<file path="src/rtl/uarch_pkg.sv">
// Shared micro-architecture constants and types for the core front end.
//   FETCH_WIDTH    instructions per imem response packet
//   PIPE_WIDTH     instructions handed to the decoder per cycle
//   CPU_ADDR_BITS  address width
//   CPU_INST_BITS  instruction width
//   PC_RESET       PC loaded on reset
//   CLK_PERIOD     nominal clock period for benches
//   ib_entry_t     one instruction-buffer entry: packet PC plus packet data
package uarch_pkg;

    localparam int unsigned FETCH_WIDTH   = 2;
    localparam int unsigned PIPE_WIDTH    = FETCH_WIDTH;
    localparam int unsigned CPU_ADDR_BITS = 32;
    localparam int unsigned CPU_INST_BITS = 32;
    localparam int unsigned CLK_PERIOD    = 10;

    localparam logic [CPU_ADDR_BITS-1:0] PC_RESET = 32'h0000_0000;

    // Byte stride between consecutive fetch packets.
    localparam logic [CPU_ADDR_BITS-1:0] PACKET_BYTES = CPU_ADDR_BITS'(4 * FETCH_WIDTH);

    typedef struct packed {
        logic [CPU_ADDR_BITS-1:0]             pc;
        logic [FETCH_WIDTH*CPU_INST_BITS-1:0] insts;
    } ib_entry_t;

endpackage

</file>
<file path="src/rtl/fetch_ibuf.sv">
// Instruction buffer: synchronous FIFO of ib_entry_t packets.
// Ports:
//   clk, rst       clock, asynchronous active-low reset
//   clear          synchronous flush of all entries (wins over push/pop)
//   push/push_data write one entry; accepted when not full, or when full and popping
//   pop/head       head entry and its removal; pop ignored when empty
//   is_empty/is_full/count  occupancy
// DEPTH must be a power of two and at least 2.
module fetch_ibuf
    import uarch_pkg::*;
#(
    parameter int unsigned  DEPTH = 4,
    localparam int unsigned PTR_W = $clog2(DEPTH),
    localparam int unsigned CNT_W = PTR_W + 1
) (
    input  logic             clk,
    input  logic             rst,
    input  logic             clear,
    input  logic             push,
    input  ib_entry_t        push_data,
    input  logic             pop,
    output ib_entry_t        head,
    output logic             is_empty,
    output logic             is_full,
    output logic [CNT_W-1:0] count
);

    ib_entry_t        mem_q [DEPTH];
    logic [PTR_W-1:0] wr_ptr_q;
    logic [PTR_W-1:0] rd_ptr_q;
    logic [CNT_W-1:0] count_q;
    logic             do_push;
    logic             do_pop;

    assign is_empty = (count_q == '0);
    assign is_full  = (count_q == CNT_W'(DEPTH));
    assign count    = count_q;
    assign head     = mem_q[rd_ptr_q];

    assign do_pop  = pop & ~is_empty;
    assign do_push = push & (~is_full | do_pop);

    always_ff @(posedge clk or negedge rst) begin
        if (!rst) begin
            wr_ptr_q <= '0;
            rd_ptr_q <= '0;
            count_q  <= '0;
        end else if (clear) begin
            wr_ptr_q <= '0;
            rd_ptr_q <= '0;
            count_q  <= '0;
        end else begin
            if (do_push) wr_ptr_q <= wr_ptr_q + PTR_W'(1);
            if (do_pop)  rd_ptr_q <= rd_ptr_q + PTR_W'(1);
            count_q <= count_q + CNT_W'(do_push) - CNT_W'(do_pop);
        end
    end

    // Storage needs no reset: the head is only consumed while the buffer is non-empty.
    always_ff @(posedge clk) begin
        if (do_push && !clear) mem_q[wr_ptr_q] <= push_data;
    end

endmodule

</file>
<file path="src/rtl/fetch_unit.sv">
// Front-end fetch stage: owns the PC, issues one packet request per cycle to
// instruction memory, pairs in-order responses with their PCs in an instruction
// buffer, and hands PIPE_WIDTH instructions to the decoder with valid/ready.
// Ports:
//   clk, rst                     clock, asynchronous active-low reset
//   flush, pc_sel, rob_pc        ROB flush; pc_sel[0] loads rob_pc on flush
//   imem_req_*                   request channel (address = PC)
//   imem_rec_*                   response channel (instruction k at [32k+31:32k])
//   decoder_rdy, fetch_val       decoder handshake
//   insts, inst_pcs              buffer-head instructions and their PCs
// Optional: define FETCH_PERF_CNT_EN to add saturating perf_fetched / perf_stall.
module fetch_unit
    import uarch_pkg::*;
#(
    parameter int unsigned IB_DEPTH = 4
) (
    input  logic                                      clk,
    input  logic                                      rst,
    input  logic                                      flush,
    input  logic [2:0]                                pc_sel,
    input  logic [CPU_ADDR_BITS-1:0]                  rob_pc,
    input  logic                                      imem_req_rdy,
    output logic                                      imem_req_val,
    output logic [CPU_ADDR_BITS-1:0]                  imem_req_packet,
    output logic                                      imem_rec_rdy,
    input  logic                                      imem_rec_val,
    input  logic [FETCH_WIDTH*CPU_INST_BITS-1:0]      imem_rec_packet,
    input  logic                                      decoder_rdy,
    output logic [PIPE_WIDTH-1:0][CPU_ADDR_BITS-1:0]  inst_pcs,
    output logic [PIPE_WIDTH-1:0][CPU_INST_BITS-1:0]  insts,
    output logic                                      fetch_val
`ifdef FETCH_PERF_CNT_EN
    ,
    output logic [31:0]                               perf_fetched,
    output logic [31:0]                               perf_stall
`endif
);

    localparam int unsigned PTR_W  = $clog2(IB_DEPTH);
    localparam int unsigned CNT_W  = PTR_W + 1;
    localparam int unsigned SUM_W  = CNT_W + 1;
    // Responses still owed by memory for flushed requests; 8 bits covers any
    // memory with fewer than 256 requests outstanding.
    localparam int unsigned DROP_W = 8;

    logic [CPU_ADDR_BITS-1:0] pc_q, pc_d;
    logic [CPU_ADDR_BITS-1:0] infl_pc_q [IB_DEPTH];
    logic [PTR_W-1:0]         infl_wr_q, infl_rd_q;
    logic [CNT_W-1:0]         infl_cnt_q;
    logic [DROP_W-1:0]        drop_cnt_q, drop_cnt_d;
    logic [DROP_W-1:0]        outstanding;

    ib_entry_t                ib_head, ib_wdata;
    logic                     ib_empty, ib_full;
    logic [CNT_W-1:0]         ib_count;
    logic [SUM_W-1:0]         credit_used;
    logic                     req_fire, rec_fire, rec_keep, ib_pop;

    logic unused_pc_sel;
    assign unused_pc_sel = ^pc_sel[2:1];

    // Only request when every in-flight packet is guaranteed a buffer slot.
    assign credit_used     = SUM_W'(ib_count) + SUM_W'(infl_cnt_q);
    assign imem_req_val    = rst & ~flush & (credit_used < SUM_W'(IB_DEPTH));
    assign imem_req_packet = pc_q;
    assign req_fire        = imem_req_val & imem_req_rdy;

    assign imem_rec_rdy = ~ib_full;
    assign rec_fire     = imem_rec_val & imem_rec_rdy;
    // A response is kept only if it answers a live request: nothing in the flush
    // cycle, and not while responses to flushed requests are still draining.
    assign rec_keep     = rec_fire & ~flush & (drop_cnt_q == '0) & (infl_cnt_q != '0);

    assign ib_wdata.pc    = infl_pc_q[infl_rd_q];
    assign ib_wdata.insts = imem_rec_packet;

    assign fetch_val = ~ib_empty;
    assign ib_pop    = fetch_val & decoder_rdy;

    fetch_ibuf #(
        .DEPTH (IB_DEPTH)
    ) ib (
        .clk       (clk),
        .rst       (rst),
        .clear     (flush),
        .push      (rec_keep),
        .push_data (ib_wdata),
        .pop       (ib_pop),
        .head      (ib_head),
        .is_empty  (ib_empty),
        .is_full   (ib_full),
        .count     (ib_count)
    );

    // Outputs read zero while the buffer is empty.
    always_comb begin
        insts    = '0;
        inst_pcs = '0;
        if (!ib_empty) begin
            for (int unsigned k = 0; k < PIPE_WIDTH; k++) begin
                insts[k]    = ib_head.insts[k*CPU_INST_BITS +: CPU_INST_BITS];
                inst_pcs[k] = ib_head.pc + CPU_ADDR_BITS'(4 * k);
            end
        end
    end

    always_comb begin
        pc_d = pc_q;
        if (flush) begin
            if (pc_sel[0]) pc_d = rob_pc;
        end else if (req_fire) begin
            pc_d = pc_q + PACKET_BYTES;
        end
    end

    // On flush every outstanding request becomes a drop, less the one whose
    // response is consumed (and discarded) in the flush cycle itself.
    assign outstanding = drop_cnt_q + DROP_W'(infl_cnt_q);

    always_comb begin
        drop_cnt_d = drop_cnt_q;
        if (flush) begin
            drop_cnt_d = outstanding - DROP_W'(rec_fire && (outstanding != '0));
        end else if (rec_fire && (drop_cnt_q != '0)) begin
            drop_cnt_d = drop_cnt_q - DROP_W'(1);
        end
    end

    always_ff @(posedge clk or negedge rst) begin
        if (!rst) begin
            pc_q       <= PC_RESET;
            drop_cnt_q <= '0;
            infl_wr_q  <= '0;
            infl_rd_q  <= '0;
            infl_cnt_q <= '0;
        end else begin
            pc_q       <= pc_d;
            drop_cnt_q <= drop_cnt_d;
            if (flush) begin
                infl_wr_q  <= '0;
                infl_rd_q  <= '0;
                infl_cnt_q <= '0;
            end else begin
                if (req_fire) infl_wr_q <= infl_wr_q + PTR_W'(1);
                if (rec_keep) infl_rd_q <= infl_rd_q + PTR_W'(1);
                infl_cnt_q <= infl_cnt_q + CNT_W'(req_fire) - CNT_W'(rec_keep);
            end
        end
    end

    // req_fire never coincides with flush, so no clear guard is needed here.
    always_ff @(posedge clk) begin
        if (req_fire) infl_pc_q[infl_wr_q] <= pc_q;
    end

`ifdef FETCH_PERF_CNT_EN
    logic [31:0] perf_fetched_q, perf_stall_q;
    logic        stall_now;

    assign stall_now = (fetch_val & ~decoder_rdy) | (imem_req_val & ~imem_req_rdy);

    always_ff @(posedge clk or negedge rst) begin
        if (!rst) begin
            perf_fetched_q <= '0;
            perf_stall_q   <= '0;
        end else begin
            if (ib_pop && !flush && (perf_fetched_q != '1)) begin
                perf_fetched_q <= perf_fetched_q + 32'd1;
            end
            if (stall_now && (perf_stall_q != '1)) begin
                perf_stall_q <= perf_stall_q + 32'd1;
            end
        end
    end

    assign perf_fetched = perf_fetched_q;
    assign perf_stall   = perf_stall_q;
`endif

endmodule

</file>
<file path="config.mk">
export PLATFORM = asap7
export DESIGN_NAME = fetch_unit
export DESIGN_NICKNAME = d
export VERILOG_FILES = /design/src/rtl/uarch_pkg.sv /design/src/rtl/fetch_ibuf.sv /design/src/rtl/fetch_unit.sv
export SDC_FILE = /design/constraint.sdc
export NUM_CORES = 1
export LEC_CHECK = 0
export BUFFER_PORTS_ARGS = -buffer_cell BUFx2_ASAP7_75t_R
export CAP_MARGIN = 10
export CORE_ASPECT_RATIO = 0.9
export CORE_UTILIZATION = 52
export CORNER = TC
export CTS_CLUSTER_DIAMETER = 15
export DETAILED_ROUTE_END_ITERATION = 6
export PLACE_DENSITY = 0.74
export SLEW_MARGIN = 40
export SYNTH_ARGS = -nofsm -noshare
export SYNTH_HDL_FRONTEND = slang
export SYNTH_SLANG_ARGS = --single-unit
export TNS_END_PERCENT = 5
</file>
<file path="constraint.sdc">
# times in ps, capacitances in fF
create_clock -name clk -period 498 [get_ports clk]
set_input_delay 99.6 -clock clk [delete_from_list [all_inputs] [get_ports clk]]
set_output_delay 99.6 -clock clk [all_outputs]
set_load 2 [all_outputs]
</file>
# [Word-level counts from Yosys, hierarchy flattened]
# Memory sizes are Yosys's and may differ from the RTL's.
# Cells that the tools add are included.
# Widths: inputs -> output; s select.
[classes] add_sub_neg=14 n_lt_le_gt_ge=1 eq_ne=2 bitwise=14 n_mux=21 reduce_logical=15
[ops] operator="$mux 64" count=2
[ops] operator="$mux 32" count=3
[ops] operator="$add 32x3->32 const B" count=1
[ops] operator="$add 32x4->32 const B" count=1
[ops] operator="$mux 2" count=8
[ops] operator="$mux 8" count=2
[ops] operator="$reduce_bool 8->1" count=2
[ops] operator="$and 1x1->1" count=10
[ops] operator="$reduce_bool 2->1" count=5
[ops] operator="$add 2x1->2 const B" count=4
[ops] operator="$add 8x3->8" count=1
[ops] operator="$logic_not 8->1" count=1
[ops] operator="$sub 8x1->8" count=1
[ops] operator="$sub 8x1->8 const B" count=1
[ops] operator="$add 3x1->3" count=2
[ops] operator="$mux 3" count=2
[ops] operator="$sub 3x1->3" count=2
[ops] operator="$add 3x3->4" count=1
[ops] operator="$lt 4x3->1 const B" count=1
[ops] operator="$mux 1" count=4
[ops] operator="$eq 3x3->1 const B" count=1
[ops] operator="$logic_and 1x1->1" count=3
[ops] operator="$logic_not 3->1" count=1
[ops] operator="$not 1->1" count=3
[ops] operator="other kinds (5)" count=5
[word_totals] out_inout_bits=163 elab_cells=77 in_bits=105 register_bits=54 mem_bits_rw=512 memories=2
[mem_list] memory="ib.mem_q" words=4 word_bits=96 rd=1 rd_clocked_by_memory_dff=0 write_ports=1 line_no="fetch_ibuf.sv:28" source="ib_entry_t mem_q [DEPTH];"
[mem_list] memory="infl_pc_q" words=4 word_bits=32 rd=1 rd_clocked_by_memory_dff=0 write_ports=1 line_no="fetch_unit.sv:47" source="logic [CPU_ADDR_BITS-1:0] infl_pc_q [IB_DEPTH];"

# [Depth between registers and ports, before layout]
# Gate-level depths: netlist of the first run.
[depth] word_depth=10 ltp_mapped=11

# [Modules after synthesis]
# A second synthesis of the first run with hierarchy kept.
[unflattened] hier_cells=3405 hier_area_um2=419.204
[modules_own_cells] mod="fetch_ibuf" area_per_inst_um2=264.408 seq_area_each_um2=114.628 instances=1 cells_per_inst=2154
[modules_own_cells] mod="fetch_unit" area_per_inst_um2=154.796 seq_area_each_um2=55.142 instances=1 cells_per_inst=1251

# [Worst setup path after synthesis of the first run]
# OpenSTA, ideal clock, no wires.
[synth_timing] kind="reg-to-output" start="reg ib.rd_ptr_q[0]" end="out inst_pcs[32] in the netlist's numbering" t_arrival_ps=380.2 required_time_ps=398.4 stages_incl_launch_ff=11 setup_slack_ps=18.2 path_buffers=7 path_cell_list="DFFASRHQNx1 -> BUFx2 -> BUFx3 -> BUFx2 -> BUFx2 -> BUFx2 -> BUFx2 -> NAND2x1 -> OA211x2 -> OA21x2 -> BUFx2"
[synth_lines] element="start, declared" line_no="fetch_ibuf.sv:30" source="logic [PTR_W-1:0] rd_ptr_q;"
[synth_lines] element="start signal, assigned" line_no="fetch_ibuf.sv:54" source="if (do_pop) rd_ptr_q <= rd_ptr_q + PTR_W'(1);"
[synth_lines] element="end, declared" line_no="fetch_unit.sv:29" source="output logic [PIPE_WIDTH-1:0][CPU_ADDR_BITS-1:0] inst_pcs,"

==> impl_metrics.csv, run 1 <==
group,metric,value,unit
floorplanning,num_rows,98,
critical_path,slowest_delay,61,ps
place,dpl.hpwl,5.84,mm
sta,rsz0062_at_grt,"true",
critical_path,slowest_stage,"DFFASRHQNx1",
power,power-per-cell-area,7110,nW/um^2
sta,drv_slew,0,
critical_path,rr_worst_depth,8,
place,dpl.cell_count,3617,
critical_path,critPathMaxFanout,14,
synth,ys_ff_latch,566,
clock_network,tritoncts,"built",
critical_path,cp-end-kind,"output pin",
place,place_congestion,0.567,
synth,synth_most_common_cell,"DFFHQNx1",
finish,layout.cells.non_filler,3690,
sta,hold_viol_final,0,
clock_network,cts_hold_buf,0,
synth,synthCells,3223,
critical_path,cp.depth,12,
finish,diodes,0,
route,drt_iter0_drc,678,
sta,worst_clock_skew,12.9,ps
run_status,violations,"setup timing",
clock_network,numCtsBuffers,30,
synth,synth-simple-area-share,22.4,%
synth,synth_top_area_share,36.5,%
route,m3WireLength,4.14,mm
sta,hold-worst-slack,13.9,ps
clock_network,cts_buffer_depth,3,
floorplanning,io_pins,268,
finish,layout-drive-gt1-share,37.9,%
power,p_leak,477,nW
route,wl,8.82,mm
synth,ys_types,43,
clock_network,htreeDepth,1,
synth,yosysTopAreaCell,"DFFHQNx1",
sta,fin_crit_sh,116,%
critical_path,worstSetupPathType,"reg2out",
sta,worst_slack,-81.4,ps
synth,synth_warnings,1,
floorplanning,dieArea,902,um^2
finish,syn_to_final_growth,9.31,%
critical_path,cp_num_buf_inv,5,
synth,synthXorXnorAreaFrac,0.981,%
min_path,hp-class,"in2async",
sta,fmaxAchievable,1730,MHz
sta,finalSetupTns,-2242,ps
synth,synth_commonest_cells,"DFFHQNx1, NAND2x1, AO21x1",
clock_network,clk_pin_slew,18,ps
synth,synth_comb_area_leader,"compound AO/OA/AOI/OAI gates",
place,io_buffers,265,
synth,synth-compound-area-share,27.0,%
clock_network,numClockSinks,566,
route,ant_nets,0,
grt,grt_max_degree,133,
route,vias,28800,
grt,overflow,0,
power,peakVddDrop,4.89,mV
route,wl_m2,3.54,mm
finish,fin_area,447,um^2
sta,setup_violations,61,
run_status,outcome,"finished with violations",
place,place_area,428,um^2
synth,ys_seq_area_share,41.5,%
clock_network,cts_root_buffer,"BUFx8",
critical_path,startpoint_type,"register",
route,dr.pass1.iters,5,
critical_path,r2r_start,"drop_cnt_q[1]",
route,remaining_drc_errors,0,
floorplanning,initial_core_util,52.4,%
route,vias_per_cell,7.81,
route,wl_per_cell,2.39,um
synth,ys.flop_type,"DFFHQNx1",
critical_path,r2r_setup_slack,52,ps
critical_path,path_delay_family,"simple AND/OR/NAND/NOR gates",
synth,avgSynthCellArea,0.127,um^2
route,wl_m4,890,um
synth,synthArstFlopShare,9.54,%
synth,synthAdderAreaFrac,0.196,%
synth,netlist_area,409,um^2
critical_path,startpoint,"ib.rd_ptr_q[0]",
floorplanning,core,780,um^2
critical_path,cp_cell_sequence,"BUFx3 -> BUFx12f -> BUFx12f -> AND2x2 -> AO211x2 -> AOI22x1 -> AND4x2 -> AND4x1 -> BUFx6f -> AO21x1 -> AND3x1 -> BUFx3",
synth,synth_area_leaders,"DFFHQNx1, NAND2x1, AO21x1",
clock_network,clock_latency,107,ps
floorplanning,die_h,28.6,um
grt,grt_use_total,11.3,%
finish,nNetsFinal,3527,
critical_path,cp.required,398,ps
grt,grt_pass1_wl,13.6,mm
floorplanning,die-width,31.5,um
critical_path,cp-endpoint,"inst_pcs[56]",
critical_path,cp.arrival,480,ps
sta,worstMarginPinSlew,209,ps
critical_path,r2r_end,"ib.mem_q[3][65]",
run,drv_cap,0,
grt,grt_pass1_vias,26400,
finish,fillers,3940,
sta,fin_crit,579,ps
sta,slew_headroom,34.6,%
==> worst reg2reg max path, delay by kind of cell, from the launching register on <==
kind | cells | stage delay, ps
AND/OR/NAND/NOR | 5 | 275
AO/OA/AOI/OAI | 1 | 18
flip-flops | 1 | 92
buffers and inverters | 2 | 48
==> area by class of cell <==
class / count / area (um^2) / share of cell area, %
clock inverters: 8 / 1.12 / 0.251
tie cells: 54 / 2.36 / 0.529
flip-flops and latches: 566 / 170 / 38.0
inverters: 303 / 13.3 / 2.99
clock buffers: 48 / 12.4 / 2.77
multi-input cells: 2104 / 208 / 46.5
repair buffers: 361 / 32.8 / 7.34
well taps: 246 / 7.17 / 1.61
==> what timing repair did <==
action                     CTS  global route
gates resized for setup     40            34
cloned                       4             1
setup buffers                8             3
pin swaps                   18             7
hold endpoints to repair     0             0
setup endpoints to repair  108           106
==> stage by stage <==
step	total power [mW]	worst slack [ps]	utilization [%]
floorplan	2.10	18.2	-
global placement	2.20	9.27	54.8
detailed placement	2.21	4.04	54.9
CTS	3.18	-83.2	56.9
global route	3.25	-98.6	57.3
finish	3.18	-81.4	57.3
==> cell families after synthesis <==
logic type      Yosys count
compound gates         1052
xor+xnor                 25
fa+ha+maj                 5
buf+inv                 552
flops                   566
other cells               1
simple gates           1022
==> power by group <==
group | internal (mW) | switching, mW
registers | 1.50 | 0.105
logic | 0.304 | 0.268
clock network | 0.527 | 0.472
total | 2.33 | 0.844
==> flip-flops by register name, indices dropped and copies added, names as in the netlist, 3 cells and up <==
register,flops
drop_cnt_q,8
ib.count,3
ib.mem_q,384
imem_req_packet,32
infl_cnt_q,3
infl_pc_q,128
==> cells in the final DEF, fill, tap and decap left out, types with 30 or more instances in the layout <==
master,synthesis,final
AND2x2,208,207
AND3x1,49,45
AO21x1,400,398
BUFx16f,0,30
BUFx2,217,258
BUFx3,28,59
DFFASRHQNx1,54,54
DFFHQNx1,512,512
INVx1,303,300
NAND2x1,426,418
NOR2x1,205,205
OA211x2,196,196
OA21x2,336,336
OR2x2,64,64
OR3x1,34,34
TIEHIx1,1,54
==> worst min-delay path by stage <==
stage | cells after the start | to | slack, ps
3_3_place_gp | 1 | ib.mem_q[1][79] | 54
3_5_place_dp | 1 | ib.mem_q[0][67] | 55
5_1_grt | 2 | infl_cnt_q[2] | 11
6_report | 2 | infl_cnt_q[2] | 14
4_1_cts | 2 | ib.mem_q[0][59] | 14
2_1_floorplan | 1 | ib.mem_q[0][67] | 51
==> per-layer routing <==
layer  track usage, %  share of wire (%)
M2               28.3                 40
M3               22.5                 47
M4               2.37                 10
M5               1.99                2.9
M6                  0                  0
M7                  0                  0
Note: power is estimated with default switching activity, not from simulation.
==> run 2: changes to the inputs <==
--- a/config.mk
+++ b/config.mk
@@ -12,9 +12,11 @@
 export CORNER = TC
 export CTS_CLUSTER_DIAMETER = 15
 export DETAILED_ROUTE_END_ITERATION = 6
-export PLACE_DENSITY = 0.74
+export PLACE_DENSITY = 0.82
 export SLEW_MARGIN = 40
 export SYNTH_ARGS = -nofsm -noshare
 export SYNTH_HDL_FRONTEND = slang
+export SYNTH_HIERARCHICAL = 1
+export SYNTH_MINIMUM_KEEP_SIZE = 0
 export SYNTH_SLANG_ARGS = --single-unit
 export TNS_END_PERCENT = 5
==> run 2 against run 1 <==
Against the previous run:
- the flow still finishes with violations (setup timing)
- die area is 2.4% higher
- total power is 5.5% lower
- cell count is 4.9% higher
- first-iteration DRC count is 14% lower
- global-route usage is 0.53 points lower
- critical path depth is 1 lower
- synthesized cell count is 5.6% higher
- wire length is 3.3% lower
- via count is 1.4% higher
- final area is 2.2% higher
- clock power hardly changed
- critical endpoint is now inst_pcs[63]
- largest cell class unchanged
- largest power group unchanged
==> impl_metrics.csv, run 2 <==
group,metric,value,unit
synth,ys_types,53,
synth,yosysTopAreaCell,"DFFHQNx1",
clock_network,tritoncts,"built",
clock_network,numCtsBuffers,31,
floorplanning,initial_core_util,52.5,%
sta,fin_crit,630,ps
critical_path,worstSetupPathType,"reg2out",
place,dpl.hpwl,5.59,mm
clock_network,cts_buffer_depth,3,
clock_network,clock_latency,106,ps
synth,ys_seq_area_share,40.5,%
finish,nNetsFinal,3704,
route,ant_nets,0,
route,remaining_drc_errors,0,
grt,overflow,0,
critical_path,cp.required,398,ps
grt,grt_use_total,10.8,%
synth,synthCells,3405,
synth,ys_ff_latch,566,
finish,layout_common_cells,"AO21x1, DFFHQNx1, INVx1",
run_status,outcome,"finished with violations",
synth,synth_area_leaders,"DFFHQNx1, AO21x1, NAND2x1",
floorplanning,dieArea,924,um^2
floorplanning,io_pins,268,
grt,grt_pass1_vias,25900,
critical_path,critPathMaxFanout,21,
clock_network,htreeDepth,1,
sta,setup_violations,127,
run,drv_cap,0,
clock_network,numClockSinks,566,
finish,syn_to_final_growth,8.88,%
floorplanning,core,798,um^2
sta,fin_crit_sh,126,%
grt,grt_max_degree,153,
floorplanning,die-width,31.9,um
finish,diodes,0,
route,drt_iter0_drc,580,
sta,drv_slew,0,
synth,synth_commonest_cells,"AO21x1, DFFHQNx1, INVx1",
synth,synth_most_common_cell,"AO21x1",
power,p_leak,485,nW
sta,rsz0062_at_grt,"true",
synth,avgSynthCellArea,0.123,um^2
sta,hold-worst-slack,14.1,ps
route,wl_per_cell,2.21,um
synth,synthArstFlopShare,9.54,%
floorplanning,die_h,28.9,um
sta,worst_clock_skew,11.7,ps
synth,synth_top_area_share,35.6,%
route,wl,8.53,mm
synth,ys.flop_type,"DFFHQNx1",
sta,worstMarginPinSlew,237,ps
power,power-per-cell-area,6580,nW/um^2
route,dr.pass1.iters,4,
sta,worst_slack,-132,ps
finish,layout-drive-gt1-share,27.6,%
route,vias,29200,
power,peakVddDrop,3.78,mV
critical_path,cp-end-kind,"output pin",
place,io_buffers,265,
critical_path,startpoint_type,"register",
sta,hold_viol_final,0,
grt,grt_pass1_wl,13.3,mm
synth,netlist_area,419,um^2
sta,fmaxAchievable,1590,MHz
finish,final_common_cell,"AO21x1",
synth,synth_warnings,33,
finish,largest_register,"ib/mem_q",
place,place_congestion,0.550,
route,vias_per_cell,7.55,
clock_network,cts_root_buffer,"BUFx8",
clock_network,clk_pin_slew,18,ps
critical_path,cp.arrival,530,ps
power,fin_total_pwr,3.00,mW
run_status,violations,"setup timing",
finish,largest_reg_flops,384,
min_path,hp-class,"in2reg",
sta,slew_headroom,26.0,%
floorplanning,num_rows,99,
-- run 2: cell count changes after synthesis, moves of 31 or more --
cell     change
OA21x2     -195
OR2x2       -51
BUFx6f      +32
AND3x1     +173
BUFx2       -31
NOR2x1      +37
AOI21x1     +90
INVx1      +112
AND2x2      -57
NAND2x1    -152
OA211x2     -52
AO21x1     +267
-- run 2: metrics by stage --
step / std cells / TNS, ps / instance area, um^2 / worst slack, ps / utilization (%)
floorplan: 3457 / -111 / 422 / -27.4 / -
global placement: 3801 / -213 / 435 / -29.8 / 54.6
global route: 3869 / -7887 / 456 / -148 / 57.2
CTS: 3859 / -4881 / 452 / -135 / 56.6
finish: 3869 / -7917 / 456 / -132 / 57.2
detailed placement: 3801 / -305 / 435 / -31.3 / 54.6
-- run 2: kinds of logic (layout without fill, tap and decap cells) --
logic type      count (synthesis)  count (layout)  synth area share (%)
fa+ha+maj                       5               5                 0.209
buf+inv                       691             855                  10.2
compound gates               1119            1119                  26.4
xor+xnor                       49              49                  1.87
simple gates                  973             973                  20.8
flops                         566             566                  40.5
other cells                     2              54                0.0209
-- run 2: repair_timing --
action                                  CTS  global route
pin swaps                                 1             4
hold buffers                              0             1
setup buffers                             0             1
gates resized for setup                  73            22
endpoints found under the hold margin     0             4
endpoints found under the setup margin  127           134
-- run 2: worst max-delay path, cell delays in order (launching register included) --
cell and delay (ps):
DFFASRHQNx1 72, BUFx6f 35, NAND2x1 20, OA211x2 28, AO21x2 19, AND5x2 44, AND5x2 39, AND5x2 45
AND4x2 47, AND3x1 28, OA21x2 22, BUFx3 18
-- run 2: final timing paths --
path | cells past startpoint | to | slack (ps) | from
max | 11 | inst_pcs[63] | -132 | ib/rd_ptr_q[0]
min | 3 | imem_req_packet[14] | 14 | rob_pc[14]
max reg2reg | 11 | ib/mem_q[1][39] | 24 | ib/count[0]
min reg2reg | 2 | ib/mem_q[0][43] | 65 | ib/mem_q[0][43]
max in group asynchronous | 5 | imem_req_packet[6] | 389 | rst
min in group asynchronous | 3 | drop_cnt_q[0] | 22 | rst
-- run 2: per-layer routing --
layer	routed length [um]	share of wire [%]	global-route usage, %	vias to the layer above
M7	0	0	0	-
M6	0	0	0	0
M5	218	2.6	1.74	0
M4	1090	13	2.25	186
M3	3870	45	20.7	1862
M2	3350	39	27.9	15600
M1	-	-	-	11500
-- run 2: where the power goes --
part	internal, mW	switching [mW]	total [mW]
logic	0.225	0.222	0.447
clock network	0.540	0.490	1.03
registers	1.45	0.0701	1.52
total	2.22	0.782	3.00
-- run 2: layout make-up --
| type | count | area [um^2] |
|---|---|---|
| clock inverter | 12 | 1.84 |
| timing repair buffer | 381 | 36.5 |
| tap | 248 | 7.23 |
| tie | 54 | 2.36 |
| clock buffer | 46 | 12.4 |
| fill | 3923 | 342 |
| inverter | 416 | 18.3 |
| multi-input combinational | 2146 | 208 |
| sequential | 566 | 170 |
